The PDK used here is IHP SG13G2 with a modified .lib file: the timing, capacitance and power values were changed, while the .lef, .gds and wire RC files are unchanged. All results below are for the modified .lib, and differ from what the original PDK gives.

==> src/rtl/demux_striping_pkg.sv <==
//==============================================================================
// demux_striping_pkg : widths, lane count, default depth and lane-selector state
// Rev 1.0
//==============================================================================
`default_nettype none

package demux_striping_pkg;

  localparam int DATA_W    = 32;
  localparam int LANE_CNT  = 2;
  localparam int DEPTH_DEF = 4;

  typedef enum logic [0:0] {
    LANE0 = 1'b0,
    LANE1 = 1'b1
  } lane_e;

endpackage

`default_nettype wire

==> src/rtl/stripe_fifo.sv <==
//==============================================================================
// stripe_fifo : per-lane FIFO; head shows the oldest entry, or zero when empty
// Rev 1.0
//==============================================================================
`default_nettype none

module stripe_fifo
  import demux_striping_pkg::*;
#(
  parameter int DEPTH  = DEPTH_DEF,
  parameter int WIDTH  = DATA_W
) (
  input  logic             clk_2f,
  input  logic             reset,
  input  logic             push,
  input  logic [WIDTH-1:0] push_data,
  input  logic             pop,
  output logic             full,
  output logic             empty,
  output logic [WIDTH-1:0] head
);

  localparam int PTR_W = $clog2(DEPTH);
  localparam int CNT_W = $clog2(DEPTH) + 1;
  localparam logic [CNT_W-1:0] FULL_CNT = CNT_W'(DEPTH);

  logic [WIDTH-1:0] mem [DEPTH];
  logic [PTR_W-1:0] wr_ptr;
  logic [PTR_W-1:0] rd_ptr;
  logic [CNT_W-1:0] count;
  logic             do_push;
  logic             do_pop;

  assign full  = (count == FULL_CNT);
  assign empty = (count == '0);
  // A full FIFO refuses pushes even if it pops in the same cycle.
  assign do_push = push & ~full;
  assign do_pop  = pop & ~empty;
  assign head    = empty ? '0 : mem[rd_ptr];

  always_ff @(posedge clk_2f) begin
    if (reset) begin
      wr_ptr <= '0;
      rd_ptr <= '0;
      count  <= '0;
    end else begin
      if (do_push) begin
        mem[wr_ptr] <= push_data;
        wr_ptr      <= wr_ptr + 1'b1;
      end
      if (do_pop) begin
        rd_ptr <= rd_ptr + 1'b1;
      end
      case ({do_push, do_pop})
        2'b10:   count <= count + 1'b1;
        2'b01:   count <= count - 1'b1;
        default: count <= count;
      endcase
    end
  end

endmodule

`default_nettype wire

==> src/rtl/demux_striping.sv <==
//==============================================================================
// demux_striping : alternates accepted words between two lane FIFOs.
// Optional DEMUX_STRIPING_OVF_EN adds a sticky ovf_err flag for dropped words.
// Rev 1.0
//==============================================================================
`default_nettype none

module demux_striping
  import demux_striping_pkg::*;
#(
  parameter int DEPTH = DEPTH_DEF
) (
  input  logic              clk_2f,
  input  logic              reset,
  input  logic [DATA_W-1:0] data_in,
  input  logic              valid_in,
  output logic              in_ready,
  output logic [DATA_W-1:0] data_lane_0,
  output logic [DATA_W-1:0] data_lane_1,
  output logic              valid_lane_0,
  output logic              valid_lane_1,
  input  logic              ready_lane_0,
`ifdef DEMUX_STRIPING_OVF_EN
  input  logic              ready_lane_1,
  output logic              ovf_err
`else
  input  logic              ready_lane_1
`endif
);

  lane_e               state_q;
  lane_e               state_d;
  logic [LANE_CNT-1:0] push;
  logic [LANE_CNT-1:0] pop;
  logic [LANE_CNT-1:0] full;
  logic [LANE_CNT-1:0] empty;
  logic [LANE_CNT-1:0] ready_vec;
  logic [DATA_W-1:0]   head [LANE_CNT];

  always_ff @(posedge clk_2f) begin
    if (reset) begin
      state_q <= LANE0;
    end else begin
      state_q <= state_d;
    end
  end

  // in_ready depends only on registered state so it never loops back through valid_in.
  always_comb begin
    state_d  = state_q;
    push     = '0;
    in_ready = 1'b0;
    case (state_q)
      LANE0: begin
        in_ready = ~full[0];
        if (valid_in && in_ready) begin
          push[0] = 1'b1;
          state_d = LANE1;
        end
      end
      LANE1: begin
        in_ready = ~full[1];
        if (valid_in && in_ready) begin
          push[1] = 1'b1;
          state_d = LANE0;
        end
      end
      default: state_d = LANE0;
    endcase
  end

  assign ready_vec = {ready_lane_1, ready_lane_0};
  assign pop       = ready_vec & ~empty;

  generate
    for (genvar g = 0; g < LANE_CNT; g++) begin : g_lane
      stripe_fifo #(
        .DEPTH (DEPTH),
        .WIDTH (DATA_W)
      ) u_fifo (
        .clk_2f    (clk_2f),
        .reset     (reset),
        .push      (push[g]),
        .push_data (data_in),
        .pop       (pop[g]),
        .full      (full[g]),
        .empty     (empty[g]),
        .head      (head[g])
      );
    end
  endgenerate

  assign data_lane_0  = head[0];
  assign data_lane_1  = head[1];
  assign valid_lane_0 = ~empty[0];
  assign valid_lane_1 = ~empty[1];

`ifdef DEMUX_STRIPING_OVF_EN
  logic ovf_q;

  always_ff @(posedge clk_2f) begin
    if (reset) begin
      ovf_q <= 1'b0;
    end else if (valid_in && !in_ready) begin
      ovf_q <= 1'b1;
    end
  end

  assign ovf_err = ovf_q;
`endif

endmodule

`default_nettype wire

==> config.mk <==
export PLATFORM = ihp-sg13g2
export DESIGN_NAME = demux_striping
export DESIGN_NICKNAME = d
export VERILOG_FILES = /design/src/rtl/demux_striping_pkg.sv /design/src/rtl/stripe_fifo.sv /design/src/rtl/demux_striping.sv
export SDC_FILE = /design/constraint.sdc
export NUM_CORES = 1
export LEC_CHECK = 0
export BUFFER_PORTS_ARGS = -buffer_cell sg13g2_buf_2
export CORE_ASPECT_RATIO = 0.8
export CORE_MARGIN = 25
export CORE_UTILIZATION = 60
export DETAILED_ROUTE_END_ITERATION = 10
export LIB_FILES = /design/modified/sg13g2_stdcell_typ_1p20V_25C.lib
export PLACE_DENSITY = 0.83
export SKIP_CTS_REPAIR_TIMING = 1
export SLEW_MARGIN = 20
export SYNTH_ARGS = -nofsm -noshare
export SYNTH_HDL_FRONTEND = slang
export SYNTH_HIERARCHICAL = 1
export SYNTH_SLANG_ARGS = --single-unit
==> constraint.sdc <==
create_clock -name clk_2f -period 2.8 [get_ports clk_2f]
set_input_delay 0.56 -clock clk_2f [delete_from_list [all_inputs] [get_ports clk_2f]]
set_output_delay 0.56 -clock clk_2f [all_outputs]
set_load 0.02 [all_outputs]
==> ihp-sg13g2_excerpts/config.mk <==
# Excerpt of ihp-sg13g2/config.mk
# The design's config.mk overrides what is set with ?=.
export DONT_USE_CELLS += \
sg13g2_lgcp_1 \
sg13g2_sighold \
sg13g2_slgcp_1 \
sg13g2_dfrbp_2
export CORE_MARGIN ?= 17.5
export PLACE_DENSITY ?= 0.65
export MIN_ROUTING_LAYER    ?= Metal2
export MAX_ROUTING_LAYER    ?= Metal5
==> ihp-sg13g2_excerpts/tech.lef <==
# Excerpt of ihp-sg13g2/lef/sg13g2_tech.lef
LAYER Metal2
  TYPE ROUTING ;
  DIRECTION VERTICAL ;
  PITCH 0.48 ;
  WIDTH 0.20 ;
END Metal2
LAYER Metal3
  TYPE ROUTING ;
  DIRECTION HORIZONTAL ;
  PITCH 0.42 ;
  WIDTH 0.20 ;
END Metal3
LAYER Metal4
  TYPE ROUTING ;
  DIRECTION VERTICAL ;
  PITCH 0.48 ;
  WIDTH 0.20 ;
END Metal4
LAYER Metal5
  TYPE ROUTING ;
  DIRECTION HORIZONTAL ;
  PITCH 0.42 ;
  WIDTH 0.20 ;
END Metal5
# Excerpt of ihp-sg13g2/lef/sg13g2_stdcell.lef
SITE CoreSite
  CLASS CORE ;
  SIZE 0.48 BY 3.78 ;
END CoreSite
==> ihp-sg13g2_excerpts/setRC.tcl <==
# Excerpt of ihp-sg13g2/setRC.tcl
# kohm/um and pF/um, for estimates until the routed wires are extracted.
set_layer_rc -layer Metal2 -resistance 2.53519E-03 -capacitance 1.69121E-04
set_layer_rc -layer Metal3 -resistance 1.54329E-03 -capacitance 1.82832E-04
set_layer_rc -layer Metal4 -resistance 6.31424E-04 -capacitance 1.66454E-04
set_layer_rc -layer Metal5 -resistance 6.84051E-04 -capacitance 8.57431E-05
set_wire_rc -signal -resistance 2.07259E-03 -capacitance 1.73072E-04
set_wire_rc -clock -resistance 2.48603E-03 -capacitance 1.44812E-04
==> ihp-sg13g2_excerpts/modified/cells.lib <==
/* Modified .lib (not the original IHP SG13G2 values) */
/* An excerpt, not the whole library; the values are the modified ones that the flow read. Cells:
   for some kinds of gate, the type with the most instances after synthesis (run 1). Some cells of
   the worst setup path after layout (run 1) are included. Some of that path's arcs have their delay
   table, with only the index points near the path's slews and loads. Where several tables fit an
   arc's edges, the slowest sets its delay; tables that set no delay on this path are left out. The
   other tables are samples, cut to their first index points. Other cells, attributes and tables are
   omitted. */
/* /design/modified/sg13g2_stdcell_typ_1p20V_25C.lib (modified) */
library (sg13g2_stdcell_typ_1p20V_25C) {
  delay_model : table_lookup;
  capacitive_load_unit (1,pf);
  leakage_power_unit : "1pW";
  time_unit : "1ns";
  voltage_unit : "1V";
  input_threshold_pct_fall : 50;
  input_threshold_pct_rise : 50;
  nom_voltage : 1.2;
  output_threshold_pct_fall : 50;
  output_threshold_pct_rise : 50;
  slew_lower_threshold_pct_fall : 20;
  slew_lower_threshold_pct_rise : 20;
  slew_upper_threshold_pct_fall : 80;
  slew_upper_threshold_pct_rise : 80;
  power_lut_template (POWER_7x7ds1) {
    variable_1 : input_transition_time;
    variable_2 : total_output_net_capacitance;
  }
  lu_table_template (TIMING_DELAY_7x7ds1) {
    variable_1 : input_net_transition;
    variable_2 : total_output_net_capacitance;
  }
  power_lut_template (passive_POWER_7x1ds1) {
    variable_1 : input_transition_time;
  }
  cell (sg13g2_a21oi_1) {
    area : 9.072;
    cell_leakage_power : 67.5414;
    pin (Y) {
      direction : "output";
      function : "!((A1*A2)+B1)";
      timing () {
        related_pin : "A1";
        timing_sense : negative_unate;
        timing_type : combinational;
        cell_rise (TIMING_DELAY_7x7ds1) {
          index_1 ("0.0186, 0.0966, 0.174");
          index_2 ("0.001, 0.0234, 0.039");
          values ( \
            "0.0394046, 0.150111, 0.225738", \
            "0.0610242, 0.177376, 0.25336", \
            "0.0728587, 0.2003, 0.27725" \
          );
        }
      }
    }
    pin (A1) {
      direction : "input";
      capacitance : 0.00310434;
    }
    pin (A2) {
      direction : "input";
      capacitance : 0.00314097;
    }
    pin (B1) {
      direction : "input";
      capacitance : 0.00296464;
    }
  }
  cell (sg13g2_and2_1) {
    area : 9.072;
    cell_leakage_power : 144.491;
    pin (X) {
      direction : "output";
      function : "(A*B)";
      timing () {
        related_pin : "B";
        timing_sense : positive_unate;
        timing_type : combinational;
        cell_rise (TIMING_DELAY_7x7ds1) {
          index_1 ("0.0186, 0.0966, 0.174");
          index_2 ("0.0234, 0.039, 0.0648");
          values ( \
            "0.11456, 0.150304, 0.209029", \
            "0.140559, 0.176349, 0.235098", \
            "0.158826, 0.194662, 0.253519" \
          );
        }
      }
    }
    pin (A) {
      direction : "input";
      capacitance : 0.00330533;
    }
    pin (B) {
      direction : "input";
      capacitance : 0.00329696;
    }
  }
  cell (sg13g2_buf_1) {
    area : 7.2576;
    cell_leakage_power : 57.3648;
    pin (X) {
      direction : "output";
      function : "A";
    }
    pin (A) {
      direction : "input";
      capacitance : 0.00224076;
    }
  }
  cell (sg13g2_buf_4) {
    area : 14.5152;
    pin (X) {
      direction : "output";
      function : "A";
      timing () {
        related_pin : "A";
        timing_sense : positive_unate;
        timing_type : combinational;
        cell_rise (TIMING_DELAY_7x7ds1) {
          index_1 ("0.6408, 1.263, 2.5074");
          index_2 ("0.001, 0.0936");
          values ( \
            "0.205326, 0.281766", \
            "0.281745, 0.371238", \
            "0.390463, 0.499604" \
          );
        }
      }
    }
    pin (A) {
      direction : "input";
      capacitance : 0.00366513;
    }
  }
  cell (sg13g2_dfrbpq_1) {
    area : 48.9888;
    cell_leakage_power : 301.204;
    pin (Q) {
      direction : "output";
      function : "IQ";
      timing () {
        related_pin : "CLK";
        timing_sense : non_unate;
        timing_type : rising_edge;
        cell_rise (TIMING_DELAY_7x7ds1) {
          index_1 ("0.0186, 0.0966, 0.174");
          index_2 ("0.039, 0.0648");
          values ( \
            "0.2066, 0.262659", \
            "0.236445, 0.292224", \
            "0.256363, 0.312134" \
          );
        }
      }
    }
    pin (CLK) {
      direction : "input";
      capacitance : 0.00276968;
      internal_power () {
        rise_power (passive_POWER_7x1ds1) {
          index_1 ("0.0186, 0.0966, 0.174");
          values ( \
            "0.00618621, 0.00596988, 0.00598466" \
          );
        }
      }
    }
    pin (D) {
      direction : "input";
      capacitance : 0.00141962;
    }
    pin (RESET_B) {
      direction : "input";
      capacitance : 0.00508666;
    }
    ff (IQ,IQN) {
      clear : "RESET_B'";
      clocked_on : "CLK";
      next_state : "D";
    }
  }
  cell (sg13g2_inv_1) {
    area : 5.4432;
    cell_leakage_power : 32.7617;
    pin (Y) {
      direction : "output";
      function : "!(A)";
      timing () {
        related_pin : "A";
        timing_sense : negative_unate;
        timing_type : combinational;
        cell_rise (TIMING_DELAY_7x7ds1) {
          index_1 ("0.0186, 0.0966");
          index_2 ("0.001, 0.0234, 0.039");
          values ( \
            "0.0195365, 0.0806521, 0.12173", \
            "0.0378417, 0.12101, 0.163725" \
          );
        }
      }
    }
    pin (A) {
      direction : "input";
      capacitance : 0.00352696;
    }
  }
  cell (sg13g2_mux2_1) {
    area : 18.144;
    cell_leakage_power : 120.706;
    pin (X) {
      direction : "output";
      function : "(!S*A0)+(S*A1)";
      timing () {
        related_pin : "S";
        timing_sense : negative_unate;
        timing_type : combinational;
        when : "(A0 * !A1)";
        cell_fall (TIMING_DELAY_7x7ds1) {
          index_1 ("0.0966, 0.174");
          index_2 ("0.001, 0.0234");
          values ( \
            "0.130714, 0.180878", \
            "0.146882, 0.196956" \
          );
        }
      }
      internal_power () {
        related_pin : "S";
        rise_power (POWER_7x7ds1) {
          index_1 ("0.0186, 0.0966, 0.174");
          index_2 ("0.001, 0.0234");
          values ( \
            "0.00789679, 0.00822791", \
            "0.00781732, 0.00813166", \
            "0.00779018, 0.00804292" \
          );
        }
      }
    }
    pin (A0) {
      direction : "input";
      capacitance : 0.00358691;
    }
    pin (A1) {
      direction : "input";
      capacitance : 0.00372115;
    }
    pin (S) {
      direction : "input";
      capacitance : 0.0065149;
    }
  }
  cell (sg13g2_nand2b_1) {
    area : 9.072;
    cell_leakage_power : 110.611;
    pin (Y) {
      direction : "output";
      function : "!(!A_N*B)";
    }
    pin (A_N) {
      direction : "input";
      capacitance : 0.0024664;
    }
    pin (B) {
      direction : "input";
      capacitance : 0.00332791;
    }
  }
  cell (sg13g2_nand2b_2) {
    area : 14.5152;
    pin (Y) {
      direction : "output";
      function : "!(!A_N*B)";
      timing () {
        related_pin : "A_N";
        timing_sense : positive_unate;
        timing_type : combinational;
        cell_rise (TIMING_DELAY_7x7ds1) {
          index_1 ("0.0966, 0.174, 0.3294");
          index_2 ("0.001, 0.0468");
          values ( \
            "0.0761929, 0.125153", \
            "0.0950988, 0.144863", \
            "0.122538, 0.174227" \
          );
        }
      }
    }
    pin (A_N) {
      direction : "input";
      capacitance : 0.00241965;
    }
    pin (B) {
      direction : "input";
      capacitance : 0.00617723;
    }
  }
  cell (sg13g2_nor2_2) {
    area : 10.8864;
    pin (Y) {
      direction : "output";
      function : "!(A+B)";
      timing () {
        related_pin : "B";
        timing_sense : negative_unate;
        timing_type : combinational;
        cell_rise (TIMING_DELAY_7x7ds1) {
          index_1 ("0.0186, 0.0966, 0.174");
          index_2 ("0.001, 0.0234");
          values ( \
            "0.0295079, 0.0943513", \
            "0.0490057, 0.12658", \
            "0.0590387, 0.153532" \
          );
        }
      }
    }
    pin (A) {
      direction : "input";
      capacitance : 0.00678988;
    }
    pin (B) {
      direction : "input";
      capacitance : 0.00655705;
    }
  }
  cell (sg13g2_nor2b_1) {
    area : 9.072;
    cell_leakage_power : 70.3393;
    pin (Y) {
      direction : "output";
      function : "!(A+!B_N)";
      internal_power () {
        related_pin : "B_N";
        rise_power (POWER_7x7ds1) {
          index_1 ("0.0186, 0.0966, 0.174");
          index_2 ("0.001, 0.0234, 0.039");
          values ( \
            "0.0031434, 0.0032639, 0.0032553", \
            "0.00307163, 0.00322587, 0.00329336", \
            "0.0030476, 0.00318927, 0.00319419" \
          );
        }
      }
    }
    pin (A) {
      direction : "input";
      capacitance : 0.00342047;
    }
    pin (B_N) {
      direction : "input";
      capacitance : 0.00265114;
    }
  }
  cell (sg13g2_o21ai_1) {
    area : 9.072;
    cell_leakage_power : 98.7792;
    pin (Y) {
      direction : "output";
      function : "!((A1+A2)*B1)";
      timing () {
        related_pin : "B1";
        timing_sense : negative_unate;
        timing_type : combinational;
        when : "(!A1 * A2)";
        cell_fall (TIMING_DELAY_7x7ds1) {
          index_1 ("0.0966, 0.174");
          index_2 ("0.001, 0.0234");
          values ( \
            "0.0636352, 0.204482", \
            "0.0773221, 0.246336" \
          );
        }
      }
    }
    pin (A1) {
      direction : "input";
      capacitance : 0.00333783;
    }
    pin (A2) {
      direction : "input";
      capacitance : 0.00330719;
    }
    pin (B1) {
      direction : "input";
      capacitance : 0.00317753;
    }
  }
  cell (sg13g2_or3_2) {
    area : 14.5152;
    cell_leakage_power : 107.343;
    pin (X) {
      direction : "output";
      function : "(A+B+C)";
      timing () {
        related_pin : "A";
        timing_sense : positive_unate;
        timing_type : combinational;
        cell_rise (TIMING_DELAY_7x7ds1) {
          index_1 ("0.0186, 0.0966, 0.174");
          index_2 ("0.001, 0.0468, 0.078");
          values ( \
            "0.073724, 0.146645, 0.190132", \
            "0.117063, 0.190683, 0.234045", \
            "0.148113, 0.223741, 0.266977" \
          );
        }
      }
    }
    pin (A) {
      direction : "input";
      capacitance : 0.00341311;
    }
    pin (B) {
      direction : "input";
      capacitance : 0.00332843;
    }
    pin (C) {
      direction : "input";
      capacitance : 0.00316366;
    }
  }
  cell (sg13g2_tiehi) {
    area : 7.2576;
    cell_leakage_power : 42.3883;
    pin (L_HI) {
      direction : "output";
      function : "1";
    }
  }
  cell (sg13g2_xnor2_1) {
    area : 14.5152;
    cell_leakage_power : 214.244;
    pin (Y) {
      direction : "output";
      function : "!(A^B)";
      timing () {
        related_pin : "A";
        timing_sense : non_unate;
        timing_type : combinational;
        cell_rise (TIMING_DELAY_7x7ds1) {
          index_1 ("0.0186, 0.0966, 0.174");
          index_2 ("0.001, 0.0234");
          values ( \
            "0.0429729, 0.147268", \
            "0.0647309, 0.172681", \
            "0.0782473, 0.19463" \
          );
        }
      }
    }
    pin (A) {
      direction : "input";
      capacitance : 0.00494718;
    }
    pin (B) {
      direction : "input";
      capacitance : 0.00447771;
    }
  }
}
(results with the modified .lib)
# Use of the excerpt's cells after synthesis (run 1)
synth_cell_usage:
  columns: ["cell", "count", "area_um2"]
  rows:
  - ["dfrbpq_1", 275, 13471.9]
  - ["mux2_1", 196, 3556.2]
  - ["nor2b_1", 76, 689.5]
  - ["buf_1", 20, 145.2]
  - ["inv_1", 11, 59.9]
  - ["o21ai_1", 8, 72.6]
  - ["a21oi_1", 7, 63.5]
  - ["and2_1", 6, 54.4]
  - ["nand2b_1", 5, 45.4]
  - ["buf_4", 4, 58.1]
  - ["or3_2", 4, 58.1]
  - ["tiehi", 3, 21.8]
  - ["nand2b_2", 2, 29.0]
  - ["xnor2_1", 2, 29.0]
  - ["nor2_2", 1, 10.9]
  - ["types not in the excerpt (18)", 213, 5167.4]
  - ["total", 833, 23532.7]

# Cell delays on the worst setup path of the routed design (run 1)
# Extracted parasitics: loads include the wires, and delays are computed at the effective capacitance, not at the whole load.
layout_path_start:
  path_kind: "reg-to-reg"
  launch_clk_at_ns: 0.2373
layout_path_arcs:
  columns: ["cell", "arc", "edge_in_out", "input_wire_delay_ns", "input_slew_ns", "load_pF", "arc_delay_ns", "out_arrival_ns"]
  rows:
  - ["dfrbpq_1", "CLK -> Q", "rise -> rise", 0.0000, 0.0201, 0.0419, 0.2129, 0.4502]
  - ["nand2b_2", "A_N -> Y", "rise -> rise", 0.0008, 0.1364, 0.0086, 0.0941, 0.5451]
  - ["nor2_1", "B -> Y", "rise -> fall", 0.0000, 0.0303, 0.0108, 0.0470, 0.5921]
  - ["nor2_2", "B -> Y", "fall -> rise", 0.0001, 0.0461, 0.0093, 0.0621, 0.6543]
  - ["and2_1", "B -> X", "rise -> rise", 0.0001, 0.0554, 0.0320, 0.1463, 0.8006]
  - ["o21ai_1", "B1 -> Y", "rise -> fall", 0.0002, 0.1124, 0.0156, 0.1618, 0.9626]
  - ["nor4_1", "D -> Y", "fall -> rise", 0.0001, 0.1432, 0.0502, 0.6624, 1.6250]
  - ["buf_4", "A -> X", "rise -> rise", 0.0010, 0.8208, 0.0603, 0.2780, 1.9040]
  - ["buf_2", "A -> X", "rise -> rise", 0.0014, 0.0812, 0.0614, 0.1446, 2.0500]
  - ["mux2_1", "S -> X", "rise -> fall", 0.0020, 0.1076, 0.0042, 0.1402, 2.1922]
layout_capture:
  arrival_ns: 2.1923
  t_required_ns: 2.9444
  setup_slack_ns: 0.7521

(results with the modified .lib)
==> results of run 1 <==
-- logic make-up after synthesis --
group,Yosys count,share of synthesized area [%]
flip-flops,275,57.25
buffers and inverters,77,5.451
AO/OA/AOI/OAI,20,0.8711
multiplexers,322,30.73
XOR/XNOR,4,0.2467
other,3,0.09252
AND/OR/NAND/NOR,132,5.359
-- path summary, 6_finish.rpt --
path / start / endpoint / slack [ns]
worst max-delay path: g_lane[0].u_fifo/count[0] / g_lane[0].u_fifo/mem[2][19] / 0.75
worst min-delay path: g_lane[0].u_fifo/mem[2][24] / g_lane[0].u_fifo/mem[2][24] / 0.24
worst max register to register: g_lane[0].u_fifo/count[0] / g_lane[0].u_fifo/mem[2][19] / 0.75
worst min register to register: g_lane[0].u_fifo/mem[2][24] / g_lane[0].u_fifo/mem[2][24] / 0.24
-- metal layers --
| layer | routed length [um] | up-vias |
|---|---|---|
| Metal5 | 4 | - |
| Metal2 | 21080 | 3367 |
| Metal4 | 141 | 2 |
| Metal3 | 18520 | 37 |
| Metal1 | - | 3896 |
-- power by group --
part,internal [mW],switching [mW],total (mW)
clock,1.20,1.16,2.36
combinational,0.590,0.339,0.929
sequential,3.48,0.276,3.76
total,5.27,1.77,7.05
-- state kept, by name, summed over array words and instances (netlist names), named ones only --
| name | flops |
|---|---|
| g_lane.u_fifo/count | 6 |
| g_lane.u_fifo/wr_ptr | 4 |
| g_lane.u_fifo/mem | 256 |
| state_q | 1 |
| g_lane.u_fifo/rd_ptr | 4 |
-- final cells by class --
cell class	instances	share of cell area (%)
Inverter	11	0.2148
Clock inverter	1	0.03905
Multi-Input combinational cell	478	31.41
Tie cell	275	7.160
Timing Repair Buffer	181	5.578
Clock buffer	49	7.270
Sequential cell	275	48.33
-- through the flow --
| step | hold WS (ns) | power [mW] | area [um2] |
|---|---|---|---|
| after floorplan | 0.2316 | 4.435 | 25510 |
| after global placement | 0.2383 | 4.659 | 25840 |
| after detailed placement | 0.2403 | 4.691 | 25840 |
| after CTS | 0.2449 | 7.076 | 27880 |
| after global routing | 0.2485 | 7.336 | 27880 |
| final | 0.2420 | 7.048 | 27880 |
-- cells in the final DEF (no fill, tap or decap), drive strengths merged, types with 4 or more instances in the layout --
cell,instances
nor2,17
nor2b,76
or3,6
o21ai,8
buf,230
a221oi,4
tiehi,275
and2,6
a21oi,7
nand2b,7
nand3b,4
mux2,258
dfrbpq,275
inv,12
mux4,64
nor3,4
nor4,4
==> metrics.yaml, run 1 <==
pre_cts_ws_ns: 0.5588
crit_required_ns: 2.94
antenna_found_initial: 0
finalNetCount: 1303
synth_cell_type_count: 33
timing.critical_path.buf_inv: 2
synth_commonest_cells: "dfrbpq_1 (275), mux2_1 (196), nor2b_1 (76)"
crit_chain: "nand2b_2 -> nor2_1 -> nor2_2 -> and2_1 -> o21ai_1 -> nor4_1 -> buf_4 -> buf_2 -> mux2_1"
drv_fanout: 0
io_buffers: 103
place.detailed.hpwl_um: 29220
synth_top_cells_by_area: "dfrbpq_1 (57%), mux2_1 (15%), mux4_1 (10%), mux2_2 (5.3%), nor2b_1 (2.9%)"
hold_viol: 0
area_growth_pct: 18.46
synth_area_um2: 23530
wirelength_um: 39740
setup_tns_ns: 0
grt_max_degree: 9
ant_nets: 0
grt_util_metal4_pct: 0
tap_cells: 0
use_metal3_pct: 14.48
crit_fanout: 8
crit_type: "register to register"
rsz0062_at_grt: "no"
dp_cells: 1220
clk_latency_ns: 0.24
fillers: 1485
setup_slack_ns: 0.7521
slew_headroom_pct: 67.26
overflow: 0
grt_pass1_wl_um: 61110
setup_viol: 0
max_cap_viol_count: 0
min_period_over_period_pct: 73.14
syn_avg_cell_area_um2: 28.25
antenna_cells: 0
dieArea_um2: 61650
wl_per_cell_um: 31.29
cellPowerDensity_nw_per_um2: 252.8
hp-class: "register to register"
num_vias: 7302
fp.dieH_um: 227.1
synth.most_common_cell: "dfrbpq_1"
drt_iter0_markers: 263
place_congestion: 0.5039
via_per_inst: 5.750
synth_top_area_cell: "dfrbpq_1"
critPathTopFamily: "simple AND/OR/NAND/NOR gates"
core_area_um2: 38390
ys_warn_count: 5
drc_errors: 0
multiInputGateArea_um2: 8756
worstSetupEndpointType: "register"
final_cells: 1270
cts_root_buf: "buf_8"
clk_pin_slew_ns: 0.02
start_kind: "register"
clkSinkCount: 275
synth_top_area_share_pct: 57.25
clock_path_buffers: 3
grt_pass1_vias: 8282
outcome: "finished, final reports clean"
slowest_stage: "nor4_1"
fp.dieW_um: 271.4
worstHoldPathCells: 1
finClkSkew_ns: 0.005332
grt-busiest-layer: "Metal2"
grtUsagemetal2_pct: 20.30
ys_seq_elements: 275
synthFlopType: "dfrbpq_1"
netlist_instances: 833
start_util_pct: 61.29
htree_levels: 3
drive_gt1_share_pct: 19.06
cts_tree: "done"
leakage_nw: 577.2
path_depth: 9
tightestPinTransition_ns: 0.8208
crit_arrival_ns: 2.19
fin_crit_ns: 2.048
drv_slew: 0
regArea_um2: 13470
cts_made_buffers: 44
drtPass1Iterations: 4
fin_util_pct: 72.61
irDropWorstVdd_mv: 6.769
ys_seq_area_share_pct: 57.25
worst-r2r-cell-count: 9
ios: 104
fmax_mhz: 488.3
grt_usage_pct: 8.554
max_stage_delay_ns: 0.66
core.rowCount: 46
Note: power is estimated with default switching activity, not from simulation.
==> run 2, diff against run 1 <==
--- a/config.mk
+++ b/config.mk
@@ -8,10 +8,10 @@
 export BUFFER_PORTS_ARGS = -buffer_cell sg13g2_buf_2
 export CORE_ASPECT_RATIO = 0.8
 export CORE_MARGIN = 25
-export CORE_UTILIZATION = 60
+export CORE_UTILIZATION = 54
 export DETAILED_ROUTE_END_ITERATION = 10
 export LIB_FILES = /design/modified/sg13g2_stdcell_typ_1p20V_25C.lib
-export PLACE_DENSITY = 0.83
+export PLACE_DENSITY = 0.79
 export SKIP_CTS_REPAIR_TIMING = 1
 export SLEW_MARGIN = 20
 export SYNTH_ARGS = -nofsm -noshare
==> constraint.sdc (replaced) <==
create_clock -name clk_2f -period 1.8 [get_ports clk_2f]
set_input_delay 0.36 -clock clk_2f [delete_from_list [all_inputs] [get_ports clk_2f]]
set_output_delay 0.36 -clock clk_2f [all_outputs]
set_load 0.02 [all_outputs]
(results with the modified .lib)
==> run 2 against run 1 <==
Register-to-register slack got worse by 0.46 ns. Critical path depth decreased by 3. Via count increased by 0.16%.
==> metrics.yaml, run 2 (synthesis results as in run 1) <==
outcome: "finished, final reports clean"
fillers: 1898
worstSetupStartpoint: "g_lane[1].u_fifo/count[1]"
clock_path_buffers: 3
multiInputGateArea_um2: 8756
crit_required_ns: 1.44
clk_latency_ns: 0.24
place_congestion: 0.5038
grt_max_degree: 9
core.rowCount: 49
fmax_mhz: 618.9
drv_fanout: 0
fin_crit_ns: 1.616
largest_reg_flops: 256
worst-r2r-cell-count: 8
drtPass1Iterations: 4
htree_levels: 3
reg_top3: "g_lane.u_fifo/mem (256), g_lane.u_fifo/count (6)"
rr_startpoint: "g_lane[0].u_fifo/count[0]"
ios: 104
cts_tree: "done"
tightestPinTransition_ns: 0.3186
dieArea_um2: 67080
worstHoldPathCells: 1
drv_slew: 0
r2r-end: "g_lane[0].u_fifo/mem[0][4]"
grt_usage_pct: 7.757
fp.dieH_um: 236.7
cts_root_buf: "buf_8"
tap_cells: 0
dp_cells: 1235
fp.dieW_um: 283.4
p_sw_mw: 2.728
finalPower_mw: 10.93
pwr-share-seq_pct: 53.5
via_per_inst: 5.692
place.detailed.hpwl_um: 29800
wl_per_cell_um: 30.65
final_cells: 1285
crit_arrival_ns: 1.26
slew_headroom_pct: 87.29
mostFrequentLayoutCells: "dfrbpq_1 (275), tiehi (275), mux2_1 (196)"
grt_pass1_wl_um: 60590
grt_pass1_vias: 8223
drt_iter0_markers: 275
num_vias: 7314
start_util_pct: 54.58
setup_tns_ns: 0
switching_share_pct: 24.95
drive_gt1_share_pct: 20.00
worst_hold_startpoint: "g_lane[1].u_fifo/mem[2][20]"
top_register: "g_lane.u_fifo/mem"
hp-class: "register to register"
start_kind: "register"
clk_pin_slew_ns: 0.02
worstSetupEndpointType: "output pin"
antenna_found_initial: 0
finClkSkew_ns: 0.003742
area_growth_pct: 19.14
r2r_setup_slack_ns: 0.29
drc_errors: 0
io_buffers: 103
finalNetCount: 1318
overflow: 0
crit_type: "register to output pin"
combPwrFrac_pct: 13.1
cellPowerDensity_nw_per_um2: 390.0
irDropWorstVdd_mv: 4.088
rsz0062_at_grt: "no"
max_cap_viol_count: 0
holdPathEnd: "g_lane[1].u_fifo/mem[2][20]"
core_area_um2: 43120
p_int_mw: 8.206
crit_fanout: 8
clock_power_share_pct: 33.3
setup_viol: 0
clkSinkCount: 275
leakage_nw: 780.7
antenna_cells: 0
fin_util_pct: 65.02
min_period_over_period_pct: 89.76
cts_made_buffers: 44
wirelength_um: 39390
regArea_um2: 13470
hold_viol: 0
ant_nets: 0
run 2: cell count changes in the layout (fill, tap and decap cells not counted), sizes merged:
cell / change
buf: +15
run 2: how the worst max path moves through the flow:
stage          slack, ns                    endpoint  cells past startpoint
2_1_floorplan       0.61  g_lane[1].u_fifo/mem[0][0]                      8
3_5_place_dp        0.28  g_lane[1].u_fifo/mem[2][9]                      8
4_1_cts              0.1              data_lane_1[3]                      6
6_report            0.18              data_lane_1[2]                      6
5_1_grt            0.003              data_lane_1[3]                      6
3_3_place_gp        0.30  g_lane[1].u_fifo/mem[1][9]                     10
run 2: critical path: stages (launching register included):
cell      delay [ns]
dfrbpq_1        0.14
buf_1           0.12
nor3_2          0.26
buf_2           0.16
buf_1           0.16
nor2b_1         0.08
buf_2           0.09
run 2: layout make-up:
cell class	instances	share of cell area (%)
sequential	275	48.05
inverter	11	0.2136
multi-input combinational	478	31.23
timing repair buffer	196	6.122
tie	275	7.118
clock inverter	1	0.03883
clock buffer	49	7.228
run 2: routing by layer:
metal / global-route usage [%] / routed length, um / vias up
Metal1: - / - / 3931
Metal2: 18.61 / 20880 / 3339
Metal3: 13.02 / 18240 / 44
Metal4: 0 / 257 / 0
Metal5: 0 / 0 / -
run 2: metrics by stage:
stage | setup WS [ns] | hold WS, ns | cell area, um2
after floorplan | 0.6100 | 0.2316 | 25510
after global placement | 0.3043 | 0.2383 | 26000
after detailed placement | 0.2849 | 0.2398 | 26000
after CTS | 0.09990 | 0.2447 | 28040
after global routing | 0.003439 | 0.2433 | 28040
final | 0.1844 | 0.2421 | 28040
run 2: power groups by stage:
stage / Combinational, mW / Clock [mW] / Sequential (mW)
2_1_floorplan: 1.18 / 0 / 5.72
3_3_place_gp: 1.40 / 0 / 5.86
3_5_place_dp: 1.42 / 0 / 5.89
4_1_cts: 1.44 / 3.70 / 5.86
5_1_grt: 1.56 / 3.92 / 5.94
6_report: 1.43 / 3.64 / 5.86
==> run 3, diff against run 2 <==
--- a/config.mk
+++ b/config.mk
@@ -13,6 +13,7 @@
 export LIB_FILES = /design/modified/sg13g2_stdcell_typ_1p20V_25C.lib
 export PLACE_DENSITY = 0.79
 export SKIP_CTS_REPAIR_TIMING = 1
+export SKIP_LAST_GASP = 1
 export SLEW_MARGIN = 20
 export SYNTH_ARGS = -nofsm -noshare
 export SYNTH_HDL_FRONTEND = slang
==> constraint.sdc (replaced) <==
create_clock -name clk_2f -period 1.8 [get_ports clk_2f]
set_input_delay 0.36 -clock clk_2f [delete_from_list [all_inputs] [get_ports clk_2f]]
set_output_delay 0.36 -clock clk_2f [all_outputs]
set_load 0.01 [all_outputs]
(results with the modified .lib)
==> run 3 against run 2 <==
Flip-flop and latch count is the same. Largest power group unchanged. Setup slack improved by 0.0049 ns. Count of clock-buffer cells in the layout did not move. Maximum frequency grew 0.31%. Cell area barely moved. Routed wire length down 0.15%. Total power is essentially flat. Worst hold slack about the same. Sequential power about the same. Critical path depth stayed put.
==> metrics.yaml, run 3 (synthesis results as in run 1) <==
top_register: "g_lane.u_fifo/mem"
drt_iter0_markers: 267
drive_gt1_share_pct: 20.85
antenna_cells: 0
tightestPinTransition_ns: 0.3823
area_growth_pct: 19.18
irDropWorstVdd_mv: 5.312
worst-r2r-cell-count: 9
crit_arrival_ns: 1.25
cts_root_buf: "buf_8"
clk_pin_slew_ns: 0.02
crit_type: "register to output pin"
slew_headroom_pct: 84.75
via_per_inst: 5.670
place.detailed.hpwl_um: 29690
start_kind: "register"
mostFrequentLayoutCells: "dfrbpq_1 (275), tiehi (275), mux2_1 (196)"
r2r_setup_slack_ns: 0.24
core.rowCount: 49
io_buffers: 103
outcome: "finished, final reports clean"
htree_levels: 3
setup_viol: 0
setup_tns_ns: 0
reg_top3: "g_lane.u_fifo/mem (256), g_lane.u_fifo/count (6)"
wl_metal2_um: 20690
dieArea_um2: 67080
final_cells: 1276
finalNetCount: 1309
drtPass1Iterations: 6
r2r-end: "g_lane[0].u_fifo/mem[3][26]"
ios: 104
finClkSkew_ns: 0.006768
worstSetupEndpointType: "output pin"
clk_latency_ns: 0.24
core_area_um2: 43120
final_area_um2: 28050
finalPower_mw: 10.94
crit_fanout: 8
ant_nets: 0
endpoint: "data_lane_0[8]"
leakage_nw: 776.6
start_util_pct: 54.58
hp-class: "register to register"
rr_startpoint: "g_lane[0].u_fifo/count[0]"
fmax_mhz: 620.8
cellPowerDensity_nw_per_um2: 390.0
placedInstanceArea_um2: 26010
crit_required_ns: 1.44
worstSetupStartpoint: "g_lane[0].u_fifo/count[1]"
fp.dieW_um: 283.4
dp_cells: 1226
fp.dieH_um: 236.7
wl_metal3_um: 18540
grt_max_degree: 9
wirelength_um: 39330
grt_pass1_vias: 8162
num_vias: 7235
wl_per_cell_um: 30.82
antenna_found_initial: 0
tap_cells: 0
hold_viol: 0
drv_fanout: 0
metal4_length_um: 102
fillers: 1925
fin_crit_ns: 1.611
clkSinkCount: 275
cts_tree: "done"
max_cap_viol_count: 0
place_congestion: 0.5035
cts_made_buffers: 44
min_period_over_period_pct: 89.48
clock_path_buffers: 3
timing.hold.ws_ns: 0.2425
drc_errors: 0
grt_usage_pct: 7.786
largest_reg_flops: 256
drv_slew: 0
rsz0062_at_grt: "no"
grt_pass1_wl_um: 60750
overflow: 0
## run 3: how the worst min path moves through the flow
stage / start / endpoint / slack [ns] / cells past startpoint
6_report: g_lane[0].u_fifo/mem[1][10] / g_lane[0].u_fifo/mem[1][10] / 0.24 / 1
5_1_grt: reset / g_lane[1].u_fifo/count[0] / 0.24 / 2
4_1_cts: g_lane[1].u_fifo/mem[2][29] / g_lane[1].u_fifo/mem[2][29] / 0.24 / 1
3_5_place_dp: g_lane[1].u_fifo/mem[2][29] / g_lane[1].u_fifo/mem[2][29] / 0.24 / 1
3_3_place_gp: g_lane[0].u_fifo/mem[2][10] / g_lane[0].u_fifo/mem[2][10] / 0.24 / 1
2_1_floorplan: g_lane[0].u_fifo/mem[2][10] / g_lane[0].u_fifo/mem[2][10] / 0.23 / 1
## run 3: cell type report
type                       count  area (um2)  area share, %
multi-input combinational    478        8756          31.22
timing repair buffer         187        1724          6.146
inverter                      11       59.88         0.2135
clock buffer                  49        2027          7.226
clock inverter                 1       10.89        0.03882
sequential                   275       13470          48.04
tie                          275        1996          7.117
## run 3: metal layers
| metal | share of wire [%] | vias to the layer above | GRT usage [%] |
|---|---|---|---|
| Metal3 | 47 | 27 | 13.41 |
| Metal4 | 0.26 | 0 | 0 |
| Metal2 | 53 | 3290 | 18.24 |
| Metal5 | 0 | - | 0 |
| Metal1 | - | 3918 | - |
## run 3: critical path, cell delays in order, from the launching register on
cell      delay (ns)
dfrbpq_1        0.15
buf_1           0.12
nor3_2          0.29
buf_2           0.19
buf_2           0.13
nor2b_1         0.06
buf_2           0.08
## run 3: report_power, final
| group | internal, mW | switching [mW] |
|---|---|---|
| clock network | 1.87 | 1.81 |
| registers | 5.42 | 0.430 |
| logic | 0.921 | 0.495 |
## run 3: stage by stage
stage	util [%]	setup slack, ns
after CTS	65.04	0.1592
after global routing	65.04	0.03709
after global placement	60.32	0.2832
after floorplan	-	0.6100
final	65.04	0.1893
after detailed placement	60.32	0.2599
